**src/rtl/path_ctrl_if.sv**
```systemverilog
// Bundle of the handshake and bus signals around path_ctrl: metric source,
// path unit, traceback consumer and status. The slave view belongs to the
// controller itself; the master view belongs to everything around it.
interface path_ctrl_if #(
   parameter int W = 30
);
   logic              in_valid;
   logic              in_ready;
   logic              in_last;
   logic [14*W-1:0]   in_metrics;
   logic [14*W-1:0]   p_metrics;
   logic              p_run;
   logic [3:0]        p_survive;
   logic              p_end;
   logic              out_valid;
   logic              out_ready;
   logic [3:0]        out_survive;
   logic              out_last;
   logic              busy;
   logic              err_timeout;

   modport slave (
      input  in_valid, in_last, in_metrics, p_survive, p_end, out_ready,
      output in_ready, p_metrics, p_run, out_valid, out_survive, out_last,
             busy, err_timeout
   );

   modport master (
      output in_valid, in_last, in_metrics, p_survive, p_end, out_ready,
      input  in_ready, p_metrics, p_run, out_valid, out_survive, out_last,
             busy, err_timeout
   );
endinterface

```
**src/rtl/path_ctrl.sv**
```systemverilog
// Step sequencer for the turbo-decoder path unit. Accepts one metric vector
// per trellis step, runs path until it signals path_end (or a timeout),
// stores the survivor, and at frame close streams the survivors back out
// newest first for traceback.
module path_ctrl #(
   parameter int W         = 30,
   parameter int FRAME_LEN = 64,
   parameter int TIMEOUT   = 15
) (
   input  logic        clk,
   input  logic        rst,
   path_ctrl_if.slave  bus
);
   // Pointers carry one extra bit so a full frame count fits.
   localparam int PW = $clog2(FRAME_LEN) + 1;
   localparam int AW = $clog2(FRAME_LEN);
   localparam int CW = $clog2(TIMEOUT + 1);

   typedef enum logic [1:0] {
      IDLE  = 2'd0,
      RUN   = 2'd1,
      CLEAR = 2'd2,
      DRAIN = 2'd3
   } state_t;

   state_t            state_r, state_s;
   logic [PW-1:0]     wr_ptr_r, wr_ptr_s;
   logic [PW-1:0]     rd_ptr_r, rd_ptr_s;
   logic [CW-1:0]     cyc_cnt_r, cyc_cnt_s;
   logic              last_r, last_s;
   logic              accept_s;
   logic              mem_we_s;
   logic [3:0]        mem_wdata_s;
   logic              set_err_s;

   // Survivor store; never reset because only entries written this frame are read.
   logic [3:0]        mem_r [FRAME_LEN];

   logic [14*W-1:0]   p_metrics_r;
   logic              in_ready_r;
   logic              busy_r;
   logic              p_run_r;
   logic              out_valid_r;
   logic              out_last_r;
   logic [3:0]        out_survive_r;
   logic              err_timeout_r;

   // Next-state, pointer and write-enable decode for the step sequencer
   always_comb begin
      state_s     = state_r;
      wr_ptr_s    = wr_ptr_r;
      rd_ptr_s    = rd_ptr_r;
      cyc_cnt_s   = cyc_cnt_r;
      last_s      = last_r;
      accept_s    = 1'b0;
      mem_we_s    = 1'b0;
      mem_wdata_s = 4'h0;
      set_err_s   = 1'b0;
      case (state_r)
         IDLE: begin
            if (bus.in_valid && in_ready_r) begin
               accept_s  = 1'b1;
               last_s    = bus.in_last;
               cyc_cnt_s = '0;
               state_s   = RUN;
            end else begin
               state_s   = IDLE;
            end
         end
         RUN: begin
            cyc_cnt_s = cyc_cnt_r + CW'(1);
            if (bus.p_end) begin
               mem_we_s    = 1'b1;
               mem_wdata_s = bus.p_survive;
               state_s     = CLEAR;
            end else if (cyc_cnt_r == CW'(TIMEOUT)) begin
               // path never finished: record a null survivor and flag it
               mem_we_s    = 1'b1;
               mem_wdata_s = 4'h0;
               set_err_s   = 1'b1;
               state_s     = CLEAR;
            end else begin
               state_s     = RUN;
            end
         end
         CLEAR: begin
            wr_ptr_s = wr_ptr_r + PW'(1);
            // Close on in_last or when the buffer is full; the newest entry is wr_ptr_r.
            if (last_r || ((wr_ptr_r + PW'(1)) == PW'(FRAME_LEN))) begin
               rd_ptr_s = wr_ptr_r;
               state_s  = DRAIN;
            end else begin
               state_s  = IDLE;
            end
         end
         DRAIN: begin
            if (bus.out_ready) begin
               if (rd_ptr_r == '0) begin
                  wr_ptr_s = '0;
                  state_s  = IDLE;
               end else begin
                  rd_ptr_s = rd_ptr_r - PW'(1);
               end
            end else begin
               state_s = DRAIN;
            end
         end
         default: begin
            state_s = IDLE;
         end
      endcase
   end

   // Sequencer state, pointers, step counter, metric holding register and sticky error
   always_ff @(posedge clk or posedge rst) begin
      if (rst) begin
         state_r       <= IDLE;
         wr_ptr_r      <= '0;
         rd_ptr_r      <= '0;
         cyc_cnt_r     <= '0;
         last_r        <= 1'b0;
         p_metrics_r   <= '0;
         err_timeout_r <= 1'b0;
      end else begin
         state_r       <= state_s;
         wr_ptr_r      <= wr_ptr_s;
         rd_ptr_r      <= rd_ptr_s;
         cyc_cnt_r     <= cyc_cnt_s;
         last_r        <= last_s;
         err_timeout_r <= err_timeout_r | set_err_s;
         if (accept_s) begin
            p_metrics_r <= bus.in_metrics;
         end
      end
   end

   // Output registers loaded from the next state so they align with the state register
   always_ff @(posedge clk or posedge rst) begin
      if (rst) begin
         in_ready_r    <= 1'b1;
         busy_r        <= 1'b0;
         p_run_r       <= 1'b0;
         out_valid_r   <= 1'b0;
         out_last_r    <= 1'b0;
         out_survive_r <= 4'h0;
      end else begin
         in_ready_r    <= (state_s == IDLE);
         busy_r        <= (state_s != IDLE);
         p_run_r       <= (state_s == RUN);
         out_valid_r   <= (state_s == DRAIN);
         out_last_r    <= (state_s == DRAIN) && (rd_ptr_s == '0);
         out_survive_r <= (state_s == DRAIN) ? mem_r[rd_ptr_s[AW-1:0]] : 4'h0;
      end
   end

   // Survivor write port, one entry per completed step
   always_ff @(posedge clk) begin
      if (mem_we_s) begin
         mem_r[wr_ptr_r[AW-1:0]] <= mem_wdata_s;
      end
   end

   assign bus.in_ready    = in_ready_r;
   assign bus.busy        = busy_r;
   assign bus.p_run       = p_run_r;
   assign bus.p_metrics   = p_metrics_r;
   assign bus.out_valid   = out_valid_r;
   assign bus.out_last    = out_last_r;
   assign bus.out_survive = out_survive_r;
   assign bus.err_timeout = err_timeout_r;
endmodule

```
**src/flat_wrapper.sv**
```systemverilog
// flat-port wrapper written by rule: the top's interface ports become plain ports
module path_ctrl_flat 
#(
   parameter int W         = 30,
   parameter int FRAME_LEN = 64,
   parameter int TIMEOUT   = 15
)
  (clk, rst, bus_in_valid, bus_in_last, bus_in_metrics, bus_p_survive, bus_p_end, bus_out_ready, bus_in_ready, bus_p_metrics, bus_p_run, bus_out_valid, bus_out_survive, bus_out_last, bus_busy, bus_err_timeout);
  path_ctrl_if #(.W(W)) bus_i ();
  input  logic clk;
  input  logic rst;
  input wire logic [$bits(bus_i.in_valid)-1:0] bus_in_valid;
  input wire logic [$bits(bus_i.in_last)-1:0] bus_in_last;
  input wire logic [$bits(bus_i.in_metrics)-1:0] bus_in_metrics;
  input wire logic [$bits(bus_i.p_survive)-1:0] bus_p_survive;
  input wire logic [$bits(bus_i.p_end)-1:0] bus_p_end;
  input wire logic [$bits(bus_i.out_ready)-1:0] bus_out_ready;
  output wire logic [$bits(bus_i.in_ready)-1:0] bus_in_ready;
  output wire logic [$bits(bus_i.p_metrics)-1:0] bus_p_metrics;
  output wire logic [$bits(bus_i.p_run)-1:0] bus_p_run;
  output wire logic [$bits(bus_i.out_valid)-1:0] bus_out_valid;
  output wire logic [$bits(bus_i.out_survive)-1:0] bus_out_survive;
  output wire logic [$bits(bus_i.out_last)-1:0] bus_out_last;
  output wire logic [$bits(bus_i.busy)-1:0] bus_busy;
  output wire logic [$bits(bus_i.err_timeout)-1:0] bus_err_timeout;
  assign bus_i.in_valid = bus_in_valid;
  assign bus_i.in_last = bus_in_last;
  assign bus_i.in_metrics = bus_in_metrics;
  assign bus_i.p_survive = bus_p_survive;
  assign bus_i.p_end = bus_p_end;
  assign bus_i.out_ready = bus_out_ready;
  assign bus_in_ready = bus_i.in_ready;
  assign bus_p_metrics = bus_i.p_metrics;
  assign bus_p_run = bus_i.p_run;
  assign bus_out_valid = bus_i.out_valid;
  assign bus_out_survive = bus_i.out_survive;
  assign bus_out_last = bus_i.out_last;
  assign bus_busy = bus_i.busy;
  assign bus_err_timeout = bus_i.err_timeout;
  path_ctrl #(.W(W), .FRAME_LEN(FRAME_LEN), .TIMEOUT(TIMEOUT)) u_core (.clk(clk), .rst(rst), .bus(bus_i));
endmodule
```
**config.mk**
```make
export PLATFORM = ihp-sg13g2
export DESIGN_NAME = path_ctrl_flat
export DESIGN_NICKNAME = d
export VERILOG_FILES = /design/src/rtl/path_ctrl_if.sv /design/src/rtl/path_ctrl.sv /design/src/flat_wrapper.sv
export SDC_FILE = /design/constraint.sdc
export NUM_CORES = 1
export LEC_CHECK = 0
export BUFFER_PORTS_ARGS = -buffer_cell sg13g2_buf_1
export CAP_MARGIN = 10
export CELL_PAD_IN_SITES_DETAIL_PLACEMENT = 0
export CELL_PAD_IN_SITES_GLOBAL_PLACEMENT = 1
export CORE_UTILIZATION = 39
export CTS_CLUSTER_SIZE = 6
export DETAILED_ROUTE_END_ITERATION = 16
export PLACE_DENSITY = 0.72
export SLEW_MARGIN = 20
export SYNTH_ARGS = -nofsm -noshare
export SYNTH_HDL_FRONTEND = slang
export SYNTH_SLANG_ARGS = --single-unit
export TNS_END_PERCENT = 1
```
**constraint.sdc**
```tcl
create_clock -name clk -period 9.9 [get_ports clk]
set_input_delay 0.495 -clock clk [delete_from_list [all_inputs] [get_ports clk]]
set_output_delay 0.495 -clock clk [all_outputs]
set_load 0.01 [all_outputs]
```
==> results of run 1 <==
==> sequential cells by signal (all words and copies together), names as in the netlist <==
name                    count
u_core.bus.p_metrics      420
u_core.mem_r              256
u_core.rd_ptr_r             7
u_core.wr_ptr_r             7
u_core.bus.out_survive      4
u_core.cyc_cnt_r            4
u_core.state_r              2
u_core.bus.busy             1
u_core.bus.err_timeout      1
u_core.bus.in_ready         1
u_core.bus.out_last         1
u_core.bus.out_valid        1
u_core.bus.p_run            1
u_core.last_r               1
==> power by group through the flow <==
stage          combinational, mW  clock, mW  sequential (mW)
6_report                    3.02       3.66             5.55
5_1_grt                     3.19       3.78             5.61
4_1_cts                     3.01       3.66             5.54
3_5_place_dp                2.98          0             5.57
3_3_place_gp                2.98          0             5.54
2_1_floorplan               1.71          0             5.75
==> routing by layer <==
layer / vias to the layer above / part of all wire, % / track usage [%]
Metal1: 10140 / - / -
Metal2: 10580 / 49 / 25.90
Metal3: 379 / 50 / 20.49
Metal4: 4 / 1.8 / 0.05019
Metal5: - / 0.012 / 0
==> synth_stat cells, types with 3 or more instances <==
master      n  area share [%]
mux2_1    722              24
dfrbpq_1  707              64
buf_1     116             1.6
nor2_1     82             1.1
nand2_1    64            0.86
mux4_1     47             3.3
o21ai_1    27            0.45
nand3_1    23            0.38
inv_1      19            0.19
nor3_1     18            0.30
a21oi_1    17            0.28
nand2b_1   16            0.27
buf_8      15            0.65
and2_1     13            0.22
buf_2      13            0.22
nor2b_1    10            0.17
a221oi_1    9            0.24
nor4_2      7            0.28
a21o_1      6            0.14
buf_4       6            0.16
nand3b_1    6            0.14
nand4_1     5            0.10
or2_1       5           0.084
nor4_1      4           0.080
a22oi_1     3           0.060
and3_1      3           0.070
buf_16      3            0.25
nand2_2     3           0.060
nor3_2      3           0.090
or4_1       3           0.080
xnor2_1     3           0.080
==> layout by cell type (no fill, tap or decap) <==
cell type	count
buf_1	1074
mux2_1	722
dfrbpq_1	707
tiehi	256
buf_16	177
nor2_1	82
nand2_1	64
mux4_1	47
o21ai_1	27
nand3_1	23
inv_1	20
nor3_1	18
a21oi_1	17
nand2b_1	16
and2_1	13
nor2b_1	10
a221oi_1	9
nor4_2	7
a21o_1	6
nand3b_1	6
nand4_1	5
or2_1	5
nor4_1	4
and3_1	3
or4_1	3
xnor2_1	3
a22oi_1	3
nor3_2	3
nand2_2	3
and4_1	2
inv_4	2
xor2_1	1
and3_2	1
inv_2	1
nor2_2	1
or3_1	1
==> worst paths after layout <==
kind	to	from	slack, ns	depth (start not counted)
worst max-delay path	u_core.bus.out_survive[2]	u_core.wr_ptr_r[2]	6.30	13
worst max register to register	u_core.bus.out_survive[2]	u_core.wr_ptr_r[2]	6.30	13
min in group asynchronous	u_core.bus.p_metrics[122]	rst	0.65	3
max in group asynchronous	u_core.bus.p_metrics[251]	rst	7.58	10
worst min register to register	u_core.bus.err_timeout	u_core.bus.err_timeout	0.29	1
worst min-delay path	u_core.bus.p_metrics[414]	bus_in_metrics[414]	0.27	2
==> cell type report <==
cell class              instances  area share [%]
multi-input cells            1105           25.52
flip-flops and latches        707           49.18
repair buffers               1074           11.07
tie cells                     256           2.638
clock inverters                 1        0.007729
inverters                      22          0.1881
clock buffers                 177           11.40
==> cells by family after synthesis <==
logic type      count (synthesis)  share of synthesized area (%)
compound gates                 62                          1.176
buf+inv                       175                          3.075
flops                         707                          63.80
mux                           769                          27.43
other cells                     1                        0.01337
xor+xnor                        4                         0.1070
simple gates                  270                          4.395
==> through the flow <==
step / hold WS (ns) / instances
6_report: 0.2686 / 3342
5_1_grt: 0.05289 / 3342
4_1_cts: 0.1872 / 3342
3_5_place_dp: 0.2839 / 3164
3_3_place_gp: 0.2775 / 3164
2_1_floorplan: 0.2708 / 2243
==> out/qor.yml, run 1 <==
outcome: "finished, violations left"
violations: "max-fanout violations"
path_class: "reg -> reg"
slew_headroom_pct: 66.84
cellLeakagePower_nw: 4799
seqPwrFrac_pct: 45.4
start_kind: "flip-flop"
finalSetupViolations: 0
vias: 21100
drv_fanout: 1
buffer_ports.inserted: 859
yosysUniqueCellTypes: 39
cts.sinks: 707
end_kind: "flip-flop"
share_comb_of_total_power_pct: 24.7
cts_tree: "built"
worstPathBufferInverterCount: 4
tns_ns: 0
yosys_warnings: 1
nWellTaps: 0
critPathMaxStageDelay_ns: 0.64
grt_pass1_wl_mm: 210.2
avgRoutedWirePerCell_um: 46.19
netlist_instances: 1988
drv_cap: 0
synth_area_sq_mm: 0.05429
power_mw: 12.24
overflow: 0
cts_buffers: 167
firstDrtPassIters: 5
placed_area_sq_mm: 0.06239
critPathMostFrequentCell: "buf_1"
ir_drop_uv: 1884
drt-metal2-wl_mm: 75.01
pwr-share-clk_pct: 29.9
worst_hold_path_type: "in -> reg"
grt_max_degree: 17
finalNetCount: 3763
clock_path_buffers: 4
cts_hold_buf: 0
path_cells: "nand4_1, o21ai_1, o21ai_1, a221oi_1, buf_1, buf_1, buf_1, buf_1, mux4_1, mux2_1, mux2_1, a221oi_1, a21oi_1"
clk_latency_ns: 0.42
p_switching_mw: 2.999
critical_path.slowest_cell: "a221oi_1"
postCtsSetupRepairBufs: 0
grt_use_total_pct: 11.52
syn_to_final_growth_pct: 29.74
worst_slew_pin_slew_ns: 0.8313
die_y_um: 408.1
seqCellArea_sq_mm: 0.03464
cp.required_ns: 10.13
crit_family: "compound AO/OA/AOI/OAI gates"
num_antenna_cells: 0
synth_seq_cells: 707
slew_violations: 0
route.antenna.remaining_nets: 0
power_density_mw_per_mm2: 173.8
timing.final.crit_period_ns: 3.601
grt_pass1_vias: 22350
ys.flop_type: "dfrbpq_1"
cts_resized: 0
post-route-period-util_pct: 36.37
cts-root-buf: "buf_16"
fp-row-count: 98
utilization_pct: 51.04
fin_worst_skew_ns: 0.04785
hold_viol: 0
pre_cts_ws_ns: 6.175
path_max_fanout: 8
wl_metal4_mm: 2.726
h-tree-depth: 5
wl_metal3_mm: 76.62
swShare_pct: 24.50
pin_count: 860
rsz0062_at_grt: "no"
fp.dieW_um: 408.1
avgSynthCellArea_sq_um: 27.31
clkTransAtPathRegs_ns: 0.02
drc: 0
power.internal_mw: 9.236
nFillCells: 7184
antenna_found_initial: 1
postRouteWirelength_mm: 154.4
fin_area_sq_mm: 0.07043
vias_per_cell: 6.314
fin_ws_ns: 6.299
multi_input_area_sq_mm: 0.01797
drive_above_1_share_pct: 5.835
core_sq_mm: 0.1380
dp_hpwl_mm: 127.7
initial_core_util_pct: 39.34
fmax_mhz: 277.7
fp.dieArea_sq_mm: 0.1665
arrival_ns: 3.83
drtIter0Drc: 1158
place_congestion: 0.5838
yosysSeqAreaShare_pct: 63.80
Power figures use the tool's default switching activity.
==> run 2, diff against run 1 <==
Settings changed: PLACE_DENSITY 0.72 to 0.75.
Clock period 9.9 ns to 3.01 ns, I/O delays scaled along.
==> out/qor.yml, run 2 (same netlist as run 1, synthesis figures left out) <==
outcome: "finished, violations left"
violations: "max-fanout violations"
finalSetupViolations: 0  # unchanged
tns_ns: 0  # unchanged
clock_path_buffers: 4  # unchanged
cp.required_ns: 3.25  # -6.88 ns
h-tree-depth: 5  # unchanged
postRouteWirelength_mm: 176.6  # +14%
rsz0062_at_grt: "no"
cts_tree: "built"
grt_pass1_wl_mm: 239.9  # +14%
crit_end: "u_core.bus.out_survive[2]"
syn_to_final_growth_pct: 42.97
end_kind: "flip-flop"
vias_per_cell: 6.419  # +1.7%
num_antenna_cells: 0  # unchanged
arrival_ns: 2.85  # -0.98 ns
die_y_um: 408.1  # unchanged
dp.cells: 3191  # +0.85%
critical_path.slowest_cell: "o21ai_1"
rrSetupSlack_ns: 0.40  # -5.90 ns
reg2reg_from: "u_core.wr_ptr_r[0]"
path_cells: "nand4_1, o21ai_1, buf_1, nand3_1, nand4_1, buf_2, buf_1, mux4_1, mux2_1, mux2_1, o21ai_1, a21o_1, a21oi_1"
pre_cts_ws_ns: 0.4626  # -5.713 ns
timing.final.crit_period_ns: 2.609  # -0.9915 ns
place_congestion: 0.5980  # +2.4%
critPathMaxStageDelay_ns: 0.30  # -0.34 ns
slew_violations: 0  # unchanged
route.antenna.remaining_nets: 0  # unchanged
avgRoutedWirePerCell_um: 46.58  # +0.85%
fp-row-count: 98  # unchanged
slew_headroom_pct: 74.82  # +8.0 points
ir_drop_uv: 8692  # +360%
fin_ws_ns: 0.4005  # -5.898 ns
fp.dieArea_sq_mm: 0.1665  # unchanged
drv_cap: 0  # unchanged
cts.sinks: 707  # unchanged
nFillCells: 6388  # -11%
initial_core_util_pct: 39.34  # unchanged
fmax_mhz: 383.2  # +38%
cts-root-buf: "buf_16"
largest_reg_flops: 420  # unchanged
overflow: 0  # unchanged
worstSetupPathDepth: 13  # unchanged
nWellTaps: 0  # unchanged
placed_area_sq_mm: 0.06267  # +0.44%
drt-metal2-wl_mm: 82.38  # +9.8%
core_sq_mm: 0.1380  # unchanged
hold_viol: 0  # unchanged
dp_hpwl_mm: 130.2  # +2.0%
worst_slew_pin_slew_ns: 0.6313  # -0.2001 ns
vias: 24340  # +15%
drv_fanout: 1  # unchanged
postCtsSetupRepairBufs: 0  # unchanged
final_cell_mix: "1078 x buf_1, 722 x mux2_1, 707 x dfrbpq_1"
setup.worst_path.start: "u_core.wr_ptr_r[0]"
wl_metal4_mm: 12.41  # +360%
layout.cells.non_filler: 3792  # +13%
firstDrtPassIters: 5  # unchanged
fin_worst_skew_ns: 0.02664  # -0.02121 ns
worstPathBufferInverterCount: 3  # -1
post-route-period-util_pct: 86.69  # +50 points
clk_latency_ns: 0.40  # -0.02 ns
pin_count: 860  # unchanged
utilization_pct: 56.25  # +5.2 points
layout_commonest_cell: "buf_1"
finalNetCount: 4213  # +12%
start_kind: "flip-flop"
buffer_ports.inserted: 859  # unchanged
path_class: "reg -> reg"
wl_metal3_mm: 80.62  # +5.2%
grt_use_total_pct: 13.18  # +1.7 points
cellLeakagePower_nw: 4569  # -4.8%
crit_family: "compound AO/OA/AOI/OAI gates"
reg2reg_depth: 13  # unchanged
power_density_mw_per_mm2: 531.4  # +210%
drc: 0  # unchanged
fp.dieW_um: 408.1  # unchanged
antenna_found_initial: 1  # unchanged
drtIter0Drc: 1781  # +54%
worst_hold_slack_ns: 0.08400  # -0.1846 ns
grt_pass1_vias: 25090  # +12%
power_mw: 41.24  # +240%
drive_above_1_share_pct: 5.775  # -0.060 points
cts_buffers: 167  # unchanged
worst_hold_path_type: "in -> reg"
fin_area_sq_mm: 0.07761  # +10%
reg2reg_to: "u_core.bus.out_survive[2]"
path_max_fanout: 8  # unchanged
clkTransAtPathRegs_ns: 0.02  # about the same
grt_max_degree: 17  # unchanged
-- run 2: changes by cell type in the layout (fill, tap and decap cells not counted) --
cell / change
buf_1: +4
buf_2: +19
dlygate4sd3_1: +423
inv_4: +1
buf_8: +1
inv_1: -1
buf_4: +3
-- run 2: area by class of cell --
| type | instances | area, sq um | area share (%) |
|---|---|---|---|
| flip-flops and latches | 707 | 34640 | 44.63 |
| multi-input cells | 1105 | 17970 | 23.16 |
| repair buffers | 1524 | 14970 | 19.29 |
| clock buffers | 177 | 8029 | 10.35 |
| tie cells | 256 | 1858 | 2.394 |
| inverters | 22 | 137.9 | 0.1777 |
| clock inverters | 1 | 5.443 | 0.007014 |
-- run 2: metal layers --
| layer | global-route usage [%] | part of all wire [%] | up-vias |
|---|---|---|---|
| Metal2 | 29.71 | 47 | 12120 |
| Metal4 | 2.068 | 7.0 | 95 |
| Metal5 | 0.1579 | 0.70 | - |
| Metal1 | - | - | 11070 |
| Metal3 | 21.62 | 46 | 1064 |
-- run 2: worst min path at each step --
stage                                      start                endpoint  slack (ns)  cells past startpoint
after floorplan                      bus_in_last           u_core.last_r        0.25                      2
after CTS                           bus_in_valid     u_core.cyc_cnt_r[1]        0.02                      4
final                               bus_in_valid     u_core.cyc_cnt_r[1]        0.08                      4
after global placement    u_core.bus.err_timeout  u_core.bus.err_timeout        0.28                      1
after detailed placement  u_core.bus.err_timeout  u_core.bus.err_timeout        0.28                      1
after global routing                bus_in_valid     u_core.cyc_cnt_r[1]       0.005                      4
-- run 2: repair_timing --
| item | 4_1_cts | 5_1_grt |
|---|---|---|
| resized for setup | 0 | 0 |
| endpoints found under the hold margin | 425 | 0 |
| endpoints found under the setup margin | 0 | 0 |
| hold buffers | 423 | 0 |
-- run 2: power by group --
group / internal, mW / switching [mW]
Combinational: 5.05 / 5.65
Sequential: 17.1 / 1.30
Clock: 8.54 / 3.56
Total: 30.7 / 10.5
-- run 2: worst reg2reg max path, stage delays in order, from the launching register on --
cell and delay (ns):
dfrbpq_1 0.26, nand4_1 0.19, o21ai_1 0.30, buf_1 0.20, nand3_1 0.10, nand4_1 0.10, buf_2 0.18, buf_1 0.25
mux4_1 0.29, mux2_1 0.12, mux2_1 0.13, o21ai_1 0.15, a21o_1 0.12, a21oi_1 0.06
==> run 3, diff against run 2 <==
Settings changed: PLACE_DENSITY 0.75 to not set, PLACE_DENSITY_LB_ADDON set to 0.15.
==> out/qor.yml, run 3 (same netlist as run 1, synthesis figures left out) <==
num_antenna_cells: 0  # unchanged
cts-root-buf: "buf_16"
route.antenna.remaining_nets: 0  # unchanged
grt_pass1_vias: 24660  # -1.7%
fin_ws_ns: 0.2556  # -0.1449 ns
worst_hold_path_type: "in -> reg"
end_kind: "flip-flop"
power_mw: 40.18  # -2.6%
grt_pass1_wl_mm: 216.6  # -9.7%
clk_latency_ns: 0.40  # about the same
place_congestion: 0.5424  # -9.3%
drt-metal2-wl_mm: 77.20  # -6.3%
nWellTaps: 0  # unchanged
timing.final.crit_period_ns: 2.754  # +0.1449 ns
pin_count: 860  # unchanged
cts.sinks: 707  # unchanged
cp.required_ns: 3.26  # about the same
initial_core_util_pct: 39.34  # unchanged
wl_metal4_mm: 3.436  # -72%
post-route-period-util_pct: 91.51  # +4.8 points
arrival_ns: 3.00  # +0.15 ns
nFillCells: 6671  # +4.4%
final_cell_mix: "1085 x buf_1, 722 x mux2_1, 707 x dfrbpq_1"
drv_fanout: 1  # unchanged
fin_area_sq_mm: 0.07760  # about the same
finalNetCount: 4215  # +0.047%
fin_worst_skew_ns: 0.01000  # -0.01664 ns
start_kind: "flip-flop"
avgRoutedWirePerCell_um: 40.29  # -14%
drive_above_1_share_pct: 5.640  # -0.13 points
largest_reg_flops: 420  # unchanged
hold_viol: 0  # unchanged
die_y_um: 408.1  # unchanged
cts_hold_buf: 423  # unchanged
ir_drop_uv: 6864  # -21%
violations: "max-fanout violations"
drtIter0Drc: 1116  # -37%
fp.dieW_um: 408.1  # unchanged
finalSetupViolations: 0  # unchanged
slew_headroom_pct: 76.95  # +2.1 points
tns_ns: 0  # unchanged
placed_area_sq_mm: 0.06266  # about the same
core_sq_mm: 0.1380  # unchanged
antenna_found_initial: 0  # -1
wl_metal3_mm: 72.21  # -10%
slew_violations: 0  # unchanged
buffer_ports.inserted: 859  # unchanged
seqCellArea_sq_mm: 0.03464  # unchanged
grt_max_degree: 17  # unchanged
syn_to_final_growth_pct: 42.95  # about the same
dp_hpwl_mm: 117.1  # -10%
worst_slew_pin_slew_ns: 0.5780  # -0.05322 ns
cellLeakagePower_nw: 4519  # -1.1%
multi_input_area_sq_mm: 0.01797  # unchanged
layout_commonest_cell: "buf_1"
path_class: "reg -> reg"
postRouteWirelength_mm: 152.9  # -13%
worstPathBufferInverterCount: 2  # -1
h-tree-depth: 5  # unchanged
worst_hold_slack_ns: 0.09886  # +0.01487 ns
drv_cap: 0  # unchanged
firstDrtPassIters: 5  # unchanged
vias_per_cell: 5.958  # -7.2%
path_cells: "nand4_1, o21ai_1, o21ai_1, a221oi_1, buf_1, buf_1, mux4_1, mux2_1, mux2_1, a221oi_1, a21oi_1"
cts_tree: "built"
path_max_fanout: 8  # unchanged
cts_buffers: 167  # unchanged
critPathMaxStageDelay_ns: 0.34  # +0.04 ns
overflow: 0  # unchanged
fp-row-count: 98  # unchanged
critical_path.slowest_cell: "o21ai_1"
outcome: "finished, violations left"
postCtsSetupRepairBufs: 0  # unchanged
clkTransAtPathRegs_ns: 0.02  # about the same
drc: 0  # unchanged
fmax_mhz: 363.1  # -5.3%
vias: 22600  # -7.1%
fp.dieArea_sq_mm: 0.1665  # unchanged
power_density_mw_per_mm2: 517.8  # -2.6%
rsz0062_at_grt: "no"
grt_use_total_pct: 11.57  # -1.6 points
clock_path_buffers: 4  # unchanged
cts_resized: 0  # unchanged
crit_family: "compound AO/OA/AOI/OAI gates"
pre_cts_ws_ns: 0.2859  # -0.1767 ns
[run 3: cell types whose count changed in the layout (fill, tap and decap cells not counted), sizes merged]
cell  before   now
buf     1278  1280
[run 3: tightest hold or removal path, cell delays in order]
cell and delay [ns]:
buf_1 0.07, nand2_1 0.05, nor3_1 0.09, nor2_1 0.07
[run 3: final cells by class]
type | instances | share of cell area (%)
sequential | 707 | 44.63
multi-input combinational | 1105 | 23.16
timing repair buffer | 1526 | 19.28
clock buffer | 177 | 10.35
tie | 256 | 2.394
inverter | 22 | 0.1777
clock inverter | 1 | 0.007014
[run 3: final timing paths]
| check | to | cells past startpoint | slack (ns) | start |
|---|---|---|---|---|
| setup / recovery | u_core.bus.out_survive[2] | 11 | 0.26 | u_core.wr_ptr_r[3] |
| hold / removal | u_core.cyc_cnt_r[1] | 4 | 0.1 | bus_in_valid |
| setup reg to reg | u_core.bus.out_survive[2] | 11 | 0.26 | u_core.wr_ptr_r[3] |
| hold reg to reg | u_core.bus.err_timeout | 1 | 0.29 | u_core.bus.err_timeout |
| max in group asynchronous | u_core.bus.p_metrics[188] | 8 | 1.54 | rst |
| min in group asynchronous | u_core.bus.p_metrics[37] | 3 | 0.43 | rst |
[run 3: per-stage QoR]
stage | util (%) | std cells
after floorplan | - | 2243
after global placement | 45.41 | 3193
after detailed placement | 45.41 | 3193
after CTS | 56.24 | 3794
after global routing | 56.24 | 3794
final | 56.24 | 3794
[run 3: power breakdown]
group	total [mW]	internal, mW	switching [mW]
sequential	18.3	17.1	1.14
clock	12.0	8.54	3.48
combinational	9.88	5.03	4.85
total	40.2	30.7	9.47
[run 3: metal layers]
layer	vias to the layer above	part of all wire (%)	global-route usage [%]
Metal4	2	2.2	0.3212
Metal1	11060	-	-
Metal3	448	47	19.56
Metal5	-	0.0026	0
Metal2	11090	51	27.01
